### src/rtl/counter_60_pkg.sv
// Shared constants for the modulo-60 BCD counter: digit limits and register widths.
package counter_60_pkg;

    localparam int ONES_MAX = 9;
    localparam int TENS_MAX = 5;
    localparam int ONES_W   = 4;
    localparam int TENS_W   = 3;

endpackage

### src/rtl/mod_n_digit.sv
// Single modulo-N digit register with enable, terminal-count decode and
// recovery of out-of-range values back to zero.
module mod_n_digit #(
    parameter int N = 10,
    parameter int W = 4
) (
    input  logic         clk,
    input  logic         rst,
    input  logic         en,
    output logic [W-1:0] q,
    output logic         tc
);

    localparam logic [W-1:0] QMAX = W'(N - 1);

    // Out-of-range values clear on the next edge whether or not en is high,
    // so an upset digit never waits for its upstream carry to recover.
    always_ff @(posedge clk or negedge rst) begin
        if (!rst)
            q <= '0;
        else if (q > QMAX)
            q <= '0;
        else if (en)
            q <= (q == QMAX) ? '0 : q + W'(1);
    end

    // An illegal value can never equal QMAX, so tc stays low in that case.
    assign tc = (q == QMAX);

endmodule

### src/rtl/counter_60.sv
// Modulo-60 BCD counter (ones 0-9, tens 0-5) with a carry that is high
// during count 59, for cascading seconds/minutes stages.
module counter_60
    import counter_60_pkg::*;
(
    input  logic              clk,
    input  logic              rst,
    output logic [ONES_W-1:0] CNT10,
    output logic [TENS_W-1:0] CNT6,
    output logic              CAR
);

    logic ones_tc;
    logic tens_tc;

    mod_n_digit #(.N(ONES_MAX + 1), .W(ONES_W)) u_ones (
        .clk (clk),
        .rst (rst),
        .en  (1'b1),
        .q   (CNT10),
        .tc  (ones_tc)
    );

    // Tens only advances on the edge that wraps the ones digit.
    mod_n_digit #(.N(TENS_MAX + 1), .W(TENS_W)) u_tens (
        .clk (clk),
        .rst (rst),
        .en  (ones_tc),
        .q   (CNT6),
        .tc  (tens_tc)
    );

    assign CAR = ones_tc & tens_tc;

endmodule

### config.mk
export PLATFORM = ihp-sg13g2
export DESIGN_NAME = counter_60
export DESIGN_NICKNAME = d
export VERILOG_FILES = /design/src/rtl/counter_60_pkg.sv /design/src/rtl/mod_n_digit.sv /design/src/rtl/counter_60.sv
export SDC_FILE = /design/constraint.sdc
export NUM_CORES = 1
export LEC_CHECK = 0
export BUFFER_PORTS_ARGS = -buffer_cell sg13g2_buf_2
export CAP_MARGIN = 20
export CORE_AREA = 18 18 81 84
export DETAILED_ROUTE_END_ITERATION = 8
export DIE_AREA = 0 0 99 102
export GPL_ROUTABILITY_DRIVEN = 0
export PLACE_DENSITY = 0.38
export REMOVE_ABC_BUFFERS = 1
export SKIP_CTS_REPAIR_TIMING = 1
export SLEW_MARGIN = 20
export SYNTH_ARGS = -nofsm -noshare
export SYNTH_HDL_FRONTEND = slang
export SYNTH_SLANG_ARGS = --single-unit
### constraint.sdc
create_clock -name clk -period 1.6 [get_ports clk]
set_input_delay 0.32 -clock clk [delete_from_list [all_inputs] [get_ports clk]]
set_output_delay 0.32 -clock clk [all_outputs]
set_load 0.05 [all_outputs]
### ihp-sg13g2_excerpts/config.mk
# From ihp-sg13g2/config.mk (excerpt)
# A value set with ?= is a default, which the design's own settings replace.
export DONT_USE_CELLS += \
sg13g2_lgcp_1 \
sg13g2_sighold \
sg13g2_slgcp_1 \
sg13g2_dfrbp_2
export CORE_MARGIN ?= 17.5
export PLACE_DENSITY ?= 0.65
export MIN_ROUTING_LAYER    ?= Metal2
export MAX_ROUTING_LAYER    ?= Metal5
### ihp-sg13g2_excerpts/tech.lef
# From ihp-sg13g2/lef/sg13g2_tech.lef (excerpt)
LAYER Metal2
  TYPE ROUTING ;
  DIRECTION VERTICAL ;
  PITCH 0.48 ;
  WIDTH 0.20 ;
END Metal2
LAYER Metal3
  TYPE ROUTING ;
  DIRECTION HORIZONTAL ;
  PITCH 0.42 ;
  WIDTH 0.20 ;
END Metal3
LAYER Metal4
  TYPE ROUTING ;
  DIRECTION VERTICAL ;
  PITCH 0.48 ;
  WIDTH 0.20 ;
END Metal4
LAYER Metal5
  TYPE ROUTING ;
  DIRECTION HORIZONTAL ;
  PITCH 0.42 ;
  WIDTH 0.20 ;
END Metal5
# From ihp-sg13g2/lef/sg13g2_stdcell.lef (excerpt)
SITE CoreSite
  CLASS CORE ;
  SIZE 0.48 BY 3.78 ;
END CoreSite
### ihp-sg13g2_excerpts/setRC.tcl
# From ihp-sg13g2/setRC.tcl (excerpt)
# Resistance in kohm and capacitance in pF, per um of wire. Final timing uses extracted values instead.
set_layer_rc -layer Metal2 -resistance 2.53519E-03 -capacitance 1.69121E-04
set_layer_rc -layer Metal3 -resistance 1.54329E-03 -capacitance 1.82832E-04
set_layer_rc -layer Metal4 -resistance 6.31424E-04 -capacitance 1.66454E-04
set_layer_rc -layer Metal5 -resistance 6.84051E-04 -capacitance 8.57431E-05
set_wire_rc -signal -resistance 2.07259E-03 -capacitance 1.73072E-04
set_wire_rc -clock -resistance 2.48603E-03 -capacitance 1.44812E-04
### ihp-sg13g2_excerpts/cells.lib
/* Parts of the Liberty data used for synthesis and timing (excerpt, values as in the source).
   Cells: for some kinds of gate, the type with the most instances after synthesis of the first run.
   It also covers part of the worst setup path after synthesis of the first run. Some of that path's
   arcs have their delay table, with only the index points near the path's slews and loads. Further
   tables are examples, with their first few index points only. Everything else is left out. */
/* ihp-sg13g2/lib/sg13g2_stdcell_typ_1p20V_25C.lib */
library (sg13g2_stdcell_typ_1p20V_25C) {
  delay_model : table_lookup;
  capacitive_load_unit (1,pf);
  leakage_power_unit : "1pW";
  time_unit : "1ns";
  voltage_unit : "1V";
  nom_temperature : 25;
  nom_voltage : 1.2;
  operating_conditions (sg13g2_stdcell_typ_1p20V_25C) {
    process : 1;
    temperature : 25;
    voltage : 1.2;
  }
  power_lut_template (POWER_7x7ds1) {
    variable_1 : input_transition_time;
    variable_2 : total_output_net_capacitance;
  }
  lu_table_template (TIMING_DELAY_7x7ds1) {
    variable_1 : input_net_transition;
    variable_2 : total_output_net_capacitance;
  }
  power_lut_template (passive_POWER_7x1ds1) {
    variable_1 : input_transition_time;
  }
  cell (sg13g2_a21oi_1) {
    area : 9.072;
    cell_leakage_power : 114.477;
    pin (Y) {
      direction : "output";
      function : "!((A1*A2)+B1)";
    }
    pin (A1) {
      direction : "input";
      capacitance : 0.00301392;
    }
    pin (A2) {
      direction : "input";
      capacitance : 0.00304949;
    }
    pin (B1) {
      direction : "input";
      capacitance : 0.00287829;
    }
  }
  cell (sg13g2_and2_1) {
    area : 9.072;
    cell_leakage_power : 137.61;
    pin (X) {
      direction : "output";
      function : "(A*B)";
      timing () {
        related_pin : "A";
        timing_sense : positive_unate;
        timing_type : combinational;
        cell_rise (TIMING_DELAY_7x7ds1) {
          index_1 ("0.0186, 0.0966, 0.174");
          index_2 ("0.039, 0.0648");
          values ( \
            "0.178785, 0.250414", \
            "0.211872, 0.283658", \
            "0.234048, 0.305842" \
          );
        }
      }
      timing () {
        related_pin : "B";
        timing_sense : positive_unate;
        timing_type : combinational;
        cell_rise (TIMING_DELAY_7x7ds1) {
          index_1 ("0.174, 0.3294");
          index_2 ("0.001, 0.0234, 0.039");
          values ( \
            "0.12286, 0.19369, 0.237393", \
            "0.153264, 0.226618, 0.270243" \
          );
        }
      }
    }
    pin (A) {
      direction : "input";
      capacitance : 0.00254256;
    }
    pin (B) {
      direction : "input";
      capacitance : 0.00253612;
    }
  }
  cell (sg13g2_and3_2) {
    area : 12.7008;
    pin (X) {
      direction : "output";
      function : "(A*B*C)";
      timing () {
        related_pin : "C";
        timing_sense : positive_unate;
        timing_type : combinational;
        cell_rise (TIMING_DELAY_7x7ds1) {
          index_1 ("0.0186, 0.0966, 0.174");
          index_2 ("0.001, 0.0468");
          values ( \
            "0.125011, 0.213921", \
            "0.155033, 0.24422", \
            "0.177916, 0.268346" \
          );
        }
      }
    }
    pin (A) {
      direction : "input";
      capacitance : 0.00255446;
    }
    pin (B) {
      direction : "input";
      capacitance : 0.00252396;
    }
    pin (C) {
      direction : "input";
      capacitance : 0.00252784;
    }
  }
  cell (sg13g2_dfrbpq_1) {
    area : 48.9888;
    cell_leakage_power : 510.516;
    pin (Q) {
      direction : "output";
      function : "IQ";
      timing () {
        related_pin : "CLK";
        timing_sense : non_unate;
        timing_type : rising_edge;
        cell_rise (TIMING_DELAY_7x7ds1) {
          index_1 ("0.0186, 0.0966, 0.174");
          index_2 ("0.0648, 0.108, 0.18");
          values ( \
            "0.336742, 0.456284, 0.655461", \
            "0.374646, 0.494267, 0.693571", \
            "0.400172, 0.519756, 0.718981" \
          );
        }
      }
    }
    pin (CLK) {
      direction : "input";
      capacitance : 0.00276968;
      internal_power () {
        rise_power (passive_POWER_7x1ds1) {
          index_1 ("0.0186, 0.0966");
          values ( \
            "0.0110468, 0.0106605" \
          );
        }
      }
    }
    pin (D) {
      direction : "input";
      capacitance : 0.00141962;
    }
    pin (RESET_B) {
      direction : "input";
      capacitance : 0.00508666;
    }
    ff (IQ,IQN) {
      clear : "RESET_B'";
      clocked_on : "CLK";
      next_state : "D";
    }
  }
  cell (sg13g2_mux2_1) {
    area : 18.144;
    cell_leakage_power : 246.339;
    pin (X) {
      direction : "output";
      function : "(!S*A0)+(S*A1)";
      internal_power () {
        related_pin : "S";
        rise_power (POWER_7x7ds1) {
          index_1 ("0.0186, 0.0966, 0.174");
          index_2 ("0.001, 0.0234");
          values ( \
            "0.00907677, 0.00945737", \
            "0.00898543, 0.00934673", \
            "0.00895423, 0.00924473" \
          );
        }
      }
    }
    pin (A0) {
      direction : "input";
      capacitance : 0.00278055;
    }
    pin (A1) {
      direction : "input";
      capacitance : 0.00288461;
    }
    pin (S) {
      direction : "input";
      capacitance : 0.00505031;
    }
  }
  cell (sg13g2_nor2_1) {
    area : 7.2576;
    cell_leakage_power : 82.9235;
    pin (Y) {
      direction : "output";
      function : "!(A+B)";
    }
    pin (A) {
      direction : "input";
      capacitance : 0.00304068;
    }
    pin (B) {
      direction : "input";
      capacitance : 0.00291906;
    }
  }
}
=== Use of the excerpt's cells after synthesis of the first run ===
{| class="wikitable"
|+ Cells by type
! cell type !! count !! total area (um^2)
|-
| dfrbpq_1 || 7 || 342.9
|-
| and2_1 || 3 || 27.2
|-
| nor2_1 || 3 || 21.8
|-
| mux2_1 || 2 || 36.3
|-
| a21oi_1 || 2 || 18.1
|-
| and3_2 || 1 || 12.7
|-
| types not in the excerpt (10) || 11 || 110.7
|-
| total || 29 || 569.7
|}

=== Cell delays on the worst setup path before layout of the first run ===
No wires, ideal clock.

* Path type: register to output
* Launch clock arrival: 0.0000 ns

{| class="wikitable"
|+ Arc by arc
! cell type !! timing arc !! edges !! slew at the input (ns) !! load capacitance (pF) !! arc delay (ns)
|-
| dfrbpq_1 || CLK -> Q || rise -> rise || 0.0000 || 0.0681 || 0.3370
|-
| and2_1 || B -> X || rise -> rise || 0.2824 || 0.0057 || 0.1592
|-
| and3_2 || C -> X || rise -> rise || 0.0456 || 0.0157 || 0.1640
|-
| and2_1 || A -> X || rise -> rise || 0.0640 || 0.0500 || 0.2286
|}

* Data arrival time: 0.8888 ns
* Required time: 1.2800 ns
* Setup slack: 0.3912 ns

==> results by stage, run 1 <==
Run:
- Across the run, the number of max-cap violations was 0.

Power:
- The switching part of the total power is between 10% and 20%.
- Per report_power, the sequential group accounts for 73.7% of the total.
- The design internal power is 0.267 mW.
- The total power per unit cell area is 451 nW/µm².
- In this run the power spent charging and discharging nets is 0.0413 mW.
- The analysis attributes to cell leakage a power of 209 nW.
- The part of the power in combinational logic is 0.9%.
- Across the VDD grid, the largest voltage drop is roughly 0.0014 V.
- The overall power consumption is 0.308 mW.
- In this run, the clock network consumes about a quarter of the power.

Timing:
- The max-fanout violation count is 0.
- The worst path meets setup with between 0.3 and 0.4 ns of slack.
- The aggregate negative setup slack is 0 ns.
- The count of final hold-check violations is 0.
- Hold timing on the final database bottoms out at a slack of 0.307 ns.
- The count of pins over their slew limit was 0.
- The worst clock skew is 0.00234 ns.
- Measured against its own limit, the worst slew margin works out to a little over nine tenths.
- The minimum period implied by the final worst setup slack is approximately 1.3 ns.
- Timing would allow up to about 0.8 GHz.
- The final critical path takes up between 70% and 80% of the cycle.
- For the pin with the worst max-slew slack, the measured transition is approximately 0.13 ns.
- Setup violations remaining at the end of the flow were counted as 0.
- Setup repair after global routing left no endpoint under its margin.

Clock network:
- The largest buffer count on any clock path is 2.
- The TritonCTS clock tree is done.
- CTS built an H-tree with a depth of 1.
- In this run, CTS created clock tree buffers numbering 3.
- The total clock sinks is 7.
- The cell at the root of the clock tree is buf_2.
- The register clock-pin slew on the reported worst setup and hold paths is about 0.05 ns.
- The clock latency on the worst-skew pair is 0.15 ns.

Worst setup path:
- The kind of start point of the critical path is a flop.
- The worst endpoint required time is 1.28 ns.
- The setup path with the least slack is of type flop to output port.
- The critical path data arrival time is 0.95 ns.
- The category of the worst setup path capture point is an output port.
- In this run the worst path has a maximum fanout of 7.

Hold path:
- The classification of the worst-slack hold path is flop to flop.

Logic synthesis:
- The cell type with the largest total area after synthesis is dfrbpq_1.
- The top cell type by area accounts for between 60 and 70% of the synthesized area.
- The average instance area after synthesis is 19.6 µm².
- The number of register bits inferred by synthesis is 7.
- The most used flip-flop cell after synthesis is dfrbpq_1.
- The post-synthesis instance total is 29.
- Yosys attributes the largest share of cell area to dfrbpq_1 (60%), mux2_1 (6.4%), and2_1 (4.8%), nor2_1 (3.8%), a21oi_1 (3.2%).
- The most frequently used cell type in the post-synthesis netlist is dfrbpq_1.
- The summed instance area of the synthesized netlist is 570 µm².
- By count the netlist is led by dfrbpq_1 (7), and2_1 (3), nor2_1 (3).
- The count of unique library cells instantiated by Yosys is 16.
- The sequential-to-total area share from yosys stat is 60.2%.
- The warning count from the yosys run is 1.

Routing:
- Across all layers, the routed design uses 229 vias.
- The aggregate routed wire length is 1.00 mm.
- The number of antenna-violating nets in the routed design is 0.
- The final routed wire length divided by cell count is 23.9 µm.
- The first detailed-routing pass ran for 2 iterations.
- The number of remaining DRC errors is 0.
- The number of vias per cell is between 5 and 6.
- The number of DRC markers in iteration 0 is 36.

Floorplanning:
- The die width is 99 µm.
- The initial utilization of the core area, before any placement, comes to between 10% and 20%.
- The placeable core region is roughly 4000 µm².
- The I/O pin count is 10.
- The flow inserted 0 tap cells.
- In this run the vertical extent of the chip is between 100 and 150 µm.
- The full die area is about 10000 µm².
- The site row count is 17.

GRT:
- The total track usage is roughly 1.7%.
- The global-route wire length before repair is 1.68 mm.
- The maximum number of pins on one net before global-route repair is 8.
- The initial antenna violation count is 0.
- Summed over all layers, the global routing overflow is 0.
- The via count of the first global-routing pass is 276.

Cells and area:
- The count of filler cells inserted in the layout is 299.
- The finished cells cover 684 µm².
- 0 antenna diodes ended up in the layout.
- After the last flow step, the layout net total stands at 45.
- Compared with the post-synthesis result, the final layout area differs by 20.1%.
- The fraction of layout instances using a drive strength above 1 is 33.3%.

Run status:
- The run finished with clean final reports.

Placement:
- The area after detailed placement is 651 µm².
- The post-placement setup slack is 0.509 ns.
- The HPWL after detailed placement is between 700 and 800 µm.
- Buffers placed on the I/O ports in this run total 9.
[critical path, stage by stage, from the launching register on]
cell      delay (ns)
dfrbpq_1        0.26
and2_1          0.14
and3_2          0.17
and2_1          0.09
buf_2           0.14
[placed cells by master, fill, tap and decap left out]
cell type / synthesis / layout
inv_1: 1 / 2
xnor2_1: 1 / 1
and2_1: 3 / 3
dfrbpq_1: 7 / 7
mux2_1: 2 / 2
a21oi_1: 2 / 2
nor2_2: 1 / 1
o21ai_1: 1 / 1
nand3b_1: 1 / 1
nor2b_1: 2 / 2
nor2_1: 3 / 3
and3_2: 1 / 1
nand3_1: 1 / 1
xor2_1: 1 / 1
nor3_1: 1 / 1
nand2_1: 1 / 1
buf_2: 0 / 12
[sequential cells by signal, summed over array words and instances, names as in the netlist]
signal    count
u_ones.q      4
u_tens.q      3
[area by class of cell]
class | count | area, µm² | area share, %
Sequential cell | 7 | 343 | 50.1
Multi-Input combinational cell | 21 | 221 | 32.4
Timing Repair Buffer | 9 | 81.6 | 11.9
Clock buffer | 3 | 27.2 | 3.98
Clock inverter | 1 | 5.44 | 0.796
Inverter | 1 | 5.44 | 0.796
[power groups by stage]
| stage | Combinational [mW] | Sequential (mW) | Clock, mW |
|---|---|---|---|
| floorplan | 0.00000315 | 0.230 | 0 |
| global placement | 0.00299 | 0.230 | 0 |
| detailed placement | 0.00296 | 0.230 | 0 |
| CTS | 0.00301 | 0.227 | 0.0804 |
| global route | 0.00330 | 0.227 | 0.0887 |
| finish | 0.00286 | 0.227 | 0.0781 |
[routing by layer]
layer,vias up,global-route usage (%),wire [µm]
Metal4,0,0,13
Metal1,127,-,-
Metal2,100,3.01,382
Metal5,-,0,0
Metal3,2,3.68,607
[stage by stage]
step                cells  utilization (%)
floorplan              29                -
finish                 42             17.1
CTS                    42             17.1
global placement       38             16.2
detailed placement     38             16.2
global route           42             17.1
[path summary, 6_finish.rpt]
kind / end / start / cells after the start / slack, ns
max: CAR / u_ones.q[3] / 4 / 0.33
min: u_tens.q[0] / u_tens.q[0] / 2 / 0.31
max reg2reg: u_tens.q[2] / u_ones.q[3] / 3 / 0.76
min reg2reg: u_tens.q[0] / u_tens.q[0] / 2 / 0.31
max in group asynchronous: u_ones.q[1] / rst / 1 / 1.16
min in group asynchronous: u_tens.q[0] / rst / 1 / 0.41
[kinds of logic (layout without fill, tap and decap cells)]
family,count (synthesis),in the layout,synth area share [%]
compound gates,3,3,4.78
mux,2,2,6.37
simple gates,14,14,22.6
xor+xnor,2,2,5.10
flops,7,7,60.2
buf+inv,1,14,0.955
No activity file was read; power rests on OpenSTA's default activity.
==> run 2, diff against run 1 <==
==> constraint.sdc (replaced) <==
create_clock -name clk -period 1.3 [get_ports clk]
set_input_delay 0.26 -clock clk [delete_from_list [all_inputs] [get_ports clk]]
set_output_delay 0.26 -clock clk [all_outputs]
set_load 0.05 [all_outputs]
==> run 2 against run 1 <==
  * Flip-flop and latch count did not move
  * Critical path depth did not move
  * Non-clock buffer count rose by 2
  * Setup slack got worse by 0.21 ns
  * Highest routed layer is now Metal3
  * Clock skew rose by 0.0021 ns
  * Utilization rose by 0.36 points
  * First-iteration DRC count fell by 36%
  * Via count rose by 6.6%
==> results by stage, run 2 (synthesis results as in run 1) <==
Cells and area:
- The layout-stage area growth over the synthesis result is 22.6%.
- The register with the most flip-flops in the layout has 4 of them.
- The repair_antennas step left the layout with diodes totalling 0.
- In the final layout, the registers with the most flip-flops are u_ones.q: 4 flops, u_tens.q: 3 flops.
- The library cells used most frequently in the layout, excluding fill and tap cells, are buf_2 (12), dfrbpq_1 (7), nor2_1 (3), and2_1 (3).
- For this run, the share of the core covered by cells in the final layout is 17.4%.
- The count of placed standard cells in the final layout, fillers left out is 44.
- The register with the most flip-flops is u_ones.q.
- Leaving out fill and tap cells, the most frequent cell in the layout is buf_2.
- The fraction of layout instances using a drive strength above 1 is between 30% and 40%.
- The final net count is 47.

Timing:
- Adding up every negative setup slack in the final design gives 0 ns.
- The max-fanout violation count came to 0.
- Across all hold checks on the routed design, the worst slack comes to around 0.31 ns.
- The worst relative slew slack is 95.3%.
- For the pin with the worst max-slew slack, the measured transition is 0.117 ns.
- The final worst-path cycle share is about 91%.
- Setup repair after global routing left no endpoint under its margin.
- The count of pins over their slew limit is 0.
- The worst clock skew is 0.00441 ns.
- The setup violation total in the final timing report is 0.
- The minimum period implied by the final worst setup slack is 1.18 ns.
- The count of final hold-check violations was 0.
- Static timing analysis puts the maximum clock frequency at 0.849 GHz.

Floorplanning:
- The initial core utilization is 14.2%.
- The die is 99 µm wide.
- Pin placement for this block handled 10 I/O pins.
- The placeable core region is between 4000 and 5000 µm².
- The flow inserted 0 tap cells.
- The die is 102 µm tall.
- The site row count is 17.
- The die covers 10100 µm².

Placement:
- Buffers placed on the I/O ports in this run total 9.
- The HPWL after detailed placement is 828 µm.
- The total placed cells including tap cells is 40.

GRT:
- Global routing used 1.70% of the available tracks across all layers.
- The first global-routing pass estimated 1.76 mm of wire.
- After global routing the overflow that remains totals 0.
- The via count of the first global-routing pass is 284.
- The initial antenna violation count was 0.
- Entering global routing, the biggest net connects 8 pins.

Worst setup path:
- The kind of start point of the critical path is a flop.
- The worst setup path is captured at an output port.
- The critical path data arrival time is roughly 0.9 ns.
- The launch point of the worst path is u_ones.q[1].
- The category of the most critical setup path is flop to output port.
- At the worst endpoint, the required time is between 1 and 1.5 ns.
- The reg-to-reg startpoint is u_ones.q[1].
- The highest fanout seen on the critical path is 5.

Power:
- VDD sags by at most 0.00180 V.
- In this run, the combinational gates consume ~1% of the power.
- The design internal power is 0.328 mW.
- The sequential share of power is 73.1%.
- The static leakage is 209 nW.
- The total power per unit cell area is 548 nW/µm².
- Net switching is between 10 and 15% of the power.
- Summed over all nets, the switching power comes to 0.0540 mW.
- The clock share of power is 26.0%.

Routing:
- The Metal3 layer wire length in the routed design is 663 µm.
- The detailed router placed 244 vias in this run.
- For this block, the initial DRC count from the detailed router was 23.
- The first TritonRoute pass finished after 2 iterations.
- After detailed routing, the Metal4 layer carries 0 µm of wire.
- The number of remaining DRC errors is 0.
- The final routed wire length divided by cell count is 24.1 µm.
- In this run the remaining antenna-violating nets after routing total 0.
- The length of routed wiring on Metal2 is 396 µm.
- In the routed layout, each cell is associated on average with a via count of 5.55.
- The aggregate routed wire length is 1.06 mm.

Clock network:
- At the later pin of the worst-skew pair, clock insertion delay measures 0.15 ns.
- The total clock sinks is 7.
- Buffers inserted during clock tree synthesis total 3.
- CTS built an H-tree with a depth of 1.
- The cell at the root of the clock tree is buf_2.
- The register clock-pin slew on the reported worst setup and hold paths is 0.05 ns.
- TritonCTS built the clock tree.
- In this run the deepest clock path goes through 2 buffers.

Hold path:
- The classification of the worst-slack hold path is flop to flop.
- The origin of the worst min-delay path is u_tens.q[0].

Run status:
- The flow ran to the end, and the final reports show no timing, DRC or antenna violations.

Run:
- The tool flagged a number of max-cap violations equal to 0.
==> run 2: layout make-up <==
cell class	instances	area [µm²]
Clock inverter	1	5.44
Inverter	1	5.44
Timing Repair Buffer	11	96.2
Multi-Input combinational cell	21	221
Clock buffer	3	27.2
Fill cell	298	3310
Sequential cell	7	343
==> run 2: final timing paths <==
| check | endpoint | slack (ns) | depth (start not counted) |
|---|---|---|---|
| max in group asynchronous | u_ones.q[2] | 0.92 | 1 |
| min reg2reg | u_tens.q[0] | 0.31 | 2 |
| max | CAR | 0.12 | 4 |
| max reg2reg | u_tens.q[2] | 0.50 | 3 |
| min | u_tens.q[0] | 0.31 | 2 |
| min in group asynchronous | u_tens.q[2] | 0.36 | 1 |
==> run 2: metal layers <==
metal / global-route usage [%] / up-vias / part of all wire [%]
Metal4: 0 / 0 / 0
Metal5: 0 / - / 0
Metal2: 2.96 / 113 / 37
Metal1: - / 131 / -
Metal3: 3.72 / 0 / 63
==> run 2: per-stage QoR <==
step / instance area, µm² / power (mW) / worst slack (ns)
finish: 699 / 0.383 / 0.122
CTS: 699 / 0.387 / 0.111
floorplan: 570 / 0.283 / 0.151
global placement: 666 / 0.287 / 0.296
global route: 699 / 0.397 / 0.0525
detailed placement: 666 / 0.287 / 0.290
==> run 2: power by group through the flow <==
stage	Combinational, mW	Sequential (mW)	Clock, mW
after global routing	0.00419	0.279	0.114
after global placement	0.00361	0.283	0
after floorplan	0.00000315	0.283	0
after detailed placement	0.00381	0.283	0
final	0.00366	0.280	0.0993
after CTS	0.00381	0.279	0.103
==> run 2: worst max-delay path: stages (launching register included) <==
cell and delay (ns):
dfrbpq_1 0.22, nor2_2 0.12, and3_2 0.19, and2_1 0.09, buf_2 0.14
==> run 3, diff against run 2 <==
--- a/config.mk
+++ b/config.mk
@@ -11,10 +11,12 @@
 export DETAILED_ROUTE_END_ITERATION = 8
 export DIE_AREA = 0 0 99 102
 export GPL_ROUTABILITY_DRIVEN = 0
-export PLACE_DENSITY = 0.38
+export PLACE_DENSITY = 0.39
 export REMOVE_ABC_BUFFERS = 1
+export SETUP_SLACK_MARGIN = 0.15
 export SKIP_CTS_REPAIR_TIMING = 1
 export SLEW_MARGIN = 20
 export SYNTH_ARGS = -nofsm -noshare
 export SYNTH_HDL_FRONTEND = slang
+export SYNTH_HIERARCHICAL = 1
 export SYNTH_SLANG_ARGS = --single-unit
==> run 3 against run 2 <==
  * Clock power decreased by 2%
  * Area after synthesis increased by 7.3%
  * Synthesized cell count increased by 10%
  * Count of clock-buffer cells in the layout unchanged
  * Non-clock buffer count increased by 2
  * Global-route usage increased by 0.063 points
  * Clock skew increased by 0.0027 ns
  * First-iteration DRC count decreased by 74%
  * Critical path depth unchanged
  * Sequential power increased by 65%
==> results by stage, run 3 <==
Run status:
- The flow ran to the end, and the final reports show no timing, DRC or antenna violations.

GRT:
- Global routing used 1.76% of the available tracks across all layers.
- The initial antenna violation count is 0.
- Summed over all layers, the global routing overflow is 0.
- Entering global routing, the biggest net connects 8 pins.
- The via count of the first global-routing pass is 268.
- The global-route wire length before repair is between 1.5 and 2 mm.

Routing:
- The detailed router used layers up to and including Metal3.
- The total iterations of the first detailed-routing run is 2.
- After detailed routing, the number of remaining DRC violations is 0.
- After detailed routing, the average wire length per cell comes to 22.1 µm.
- The aggregate routed wire length is around 1.1 mm.
- The detailed-route via count is 256.
- For this block, the initial DRC count from the detailed router was 6.
- The number of antenna-violating nets in the routed design is 0.
- The number of vias per cell is 5.02.
- Summed over all nets, wire length on Metal3 after detailed routing comes to 648 µm.
- The Metal4 routed wirelength is 0 µm.
- The length of routed wiring on Metal2 is 480 µm.

Timing:
- Dividing the final minimum period by the clock period gives 81.5%.
- For this run, the top clock speed supported by timing is approximately 0.94 GHz.
- The final worst setup slack is 0.240 ns.
- The worst relative slew slack is 95.4%.
- Hold timing on the final database bottoms out at a slack of 0.306 ns.
- For the pin with the worst max-slew slack, the measured transition is 0.115 ns.
- Between clock sinks in the finished design, the worst skew comes to 0.00715 ns.
- The count of pins over their slew limit came to 0.
- Setup total negative slack on the finished layout was measured at 0 ns.
- The max-fanout violation count was 0.
- Setup repair after global routing left no endpoint under its margin.
- The minimum period implied by the final worst setup slack is ~1.1 ns.
- The count of final hold-check violations is 0.
- Setup violations remaining at the end of the flow were counted as 0.

Logic synthesis:
- After synthesis, the share of cell area in mux cells is 5.93%.
- The sequential-to-total area share from yosys stat is 56.1%.
- The synthesized netlist devotes around 25% of its cell area to simple gates.
- Summing the areas of all compound-gate instances in the mapped netlist gives between 4 and 5% of the synthesized area.
- Of the total synthesized cell area, the portion taken by XOR and XNOR cells is 7.12%.
- The cell area that synthesis handed to floorplanning was 611 µm².
- The cell type with the largest total area after synthesis is dfrbpq_1.
- After synthesis the netlist holds a flip-flop and latch count of 7.
- The Yosys step of the flow raised 5 warnings.
- After synthesis, the largest area contributor takes up 56.1% of total cell area.
- Ranked by total cell area, the synthesized netlist is headed by dfrbpq_1 (56%), mux2_1 (5.9%), nor2_1 (4.7%), xor2_1 (4.7%), and3_1 (4.2%).
- The count of unique library cells instantiated by Yosys is 16.
- The commonest cells after synthesis are dfrbpq_1 (7), nor2_1 (4).
- After synthesis, the largest family of logic cells by area is simple AND/OR/NAND/NOR gates.
- In the post-synthesis netlist, the cell with the most instances is dfrbpq_1.
- The post-synthesis instance total is 32.
- The prevailing post-synth register cell is dfrbpq_1.
- The average instance area after synthesis is 19.1 µm².

Power:
- The static leakage is 201 nW.
- The overall power consumption is 0.878 mW.
- In this run the power density over the cells is 1110 nW/µm².
- The worst-case IR drop observed on VDD is 0.00378 V.

Worst setup path:
- Data on the critical path is required at its endpoint by 1.04 ns.
- For the worst flop-to-flop path, the logic depth is 4.
- The highest fanout seen on the critical path is 4.
- The category of the most critical setup path is flop to output port.
- At the worst endpoint, the arrival time is 0.80 ns.
- The endpoint identified for the worst register-to-register timing path is u_tens/q[2].
- The worst setup path is launched from a flop.
- In this run the critical register-to-register path is launched from u_ones/q[2].
- The slack of the worst reg-to-reg path is 0.46 ns.
- The category of the worst setup path capture point is an output port.

Clock network:
- The cell at the root of the clock tree is buf_2.
- The clock passes through at most 2 buffers.
- The tree built by TritonCTS fans out to 7 sinks.
- Counting the buffers created by CTS gives 3.
- The TritonCTS clock tree is done.
- Clock latency on the worst-skew pair, taken at its later pin, is around 0.15 ns.
- After clock tree synthesis, the clock-pin slew on the worst setup and hold paths is 0.05 ns.
- CTS built an H-tree with a depth of 1.

Floorplanning:
- Pin placement for this block handled 10 I/O pins.
- The site row count is 17.
- The count of inserted tapcells is 0.
- The floorplan die height is 102 µm.
- The die width is 99 µm.
- The initial core utilization is 15.2%.
- The placeable core region is 4010 µm².
- The die covers roughly 10000 µm².

Hold path:
- The classification of the worst-slack hold path is flop to flop.
- For hold timing, the worst endpoint is u_tens/q[0].
- The cell depth of the worst min-delay path is 1.
- The origin of the worst min-delay path is u_tens/q[2].

Cells and area:
- For this run, the number of standard cells in the final layout without fillers is 51.
- The final core utilization is approximately 20%.
- The top cell types in the final layout, fill and taps aside, are buf_2 (11), buf_1 (4), dfrbpq_2 (4).
- The layout-stage area growth over the synthesis result is 29.1%.
- The final net count is 54.
- The largest registers in the layout are u_ones/q: 4 flops, u_tens/q: 3 flops.
- The count of filler cells inserted in the layout is 301.
- The flip-flop count of the largest register, all copies and words added is 4.
- The fraction of layout instances using a drive strength above 1 is 43.1%.
- After routing the design area is 789 µm².
- The most common cell after layout, fill and taps aside is buf_2.
- The number of antenna cells inserted is 0.
- The register with the most flip-flops is u_ones/q.

Placement:
- During placement, the flow inserted port buffers numbering 9.
- The HPWL after detailed placement is 834 µm.
- Before CTS, the worst setup slack after placement is 0.305 ns.
- The total placed cells including tap cells is 43.
- The area after detailed placement is 708 µm².

Run:
- The number of maximum-capacitance violations is 0.
-- run 3: cell type report --
cell class              count  area (µm²)  area share (%)
repair buffers             13         116            14.7
clock inverters             1        5.44           0.690
flip-flops and latches      7         350            44.4
tie cells                   3        21.8            2.76
clock buffers               3        27.2            3.45
multi-input cells          24         269            34.0
-- run 3: logic make-up after synthesis --
| family | Yosys count |
|---|---|
| DFF | 7 |
| muxes | 2 |
| other | 1 |
| xor gates and xnor gates | 3 |
| AOI/OAI and AO/OA | 3 |
| and+or+nand+nor | 16 |
-- run 3: critical path: stages (launching register included) --
cell      delay [ns]
dfrbpq_2        0.20
nor2_2          0.07
and3_2          0.16
and2_1          0.09
buf_4           0.12
-- run 3: per-layer routing --
layer	up-vias	global-route usage (%)
Metal1	146	-
Metal3	0	3.68
Metal2	110	3.29
Metal4	0	0
Metal5	-	0
-- run 3: worst max-delay path by stage --
stage                     start  endpoint  slack (ns)  cells past startpoint
finish              u_ones/q[2]       CAR        0.24                      4
global placement    u_ones/q[1]       CAR        0.30                      4
floorplan           u_tens/q[2]       CAR        0.23                      3
global route        u_ones/q[2]       CAR        0.15                      4
CTS                 u_ones/q[2]       CAR        0.12                      4
detailed placement  u_ones/q[2]       CAR        0.31                      4
-- run 3: report_power, final --
group | internal, mW | switching (mW)
combinational | 0.118 | 0.202
clock | 0.0478 | 0.0497
sequential | 0.405 | 0.0555
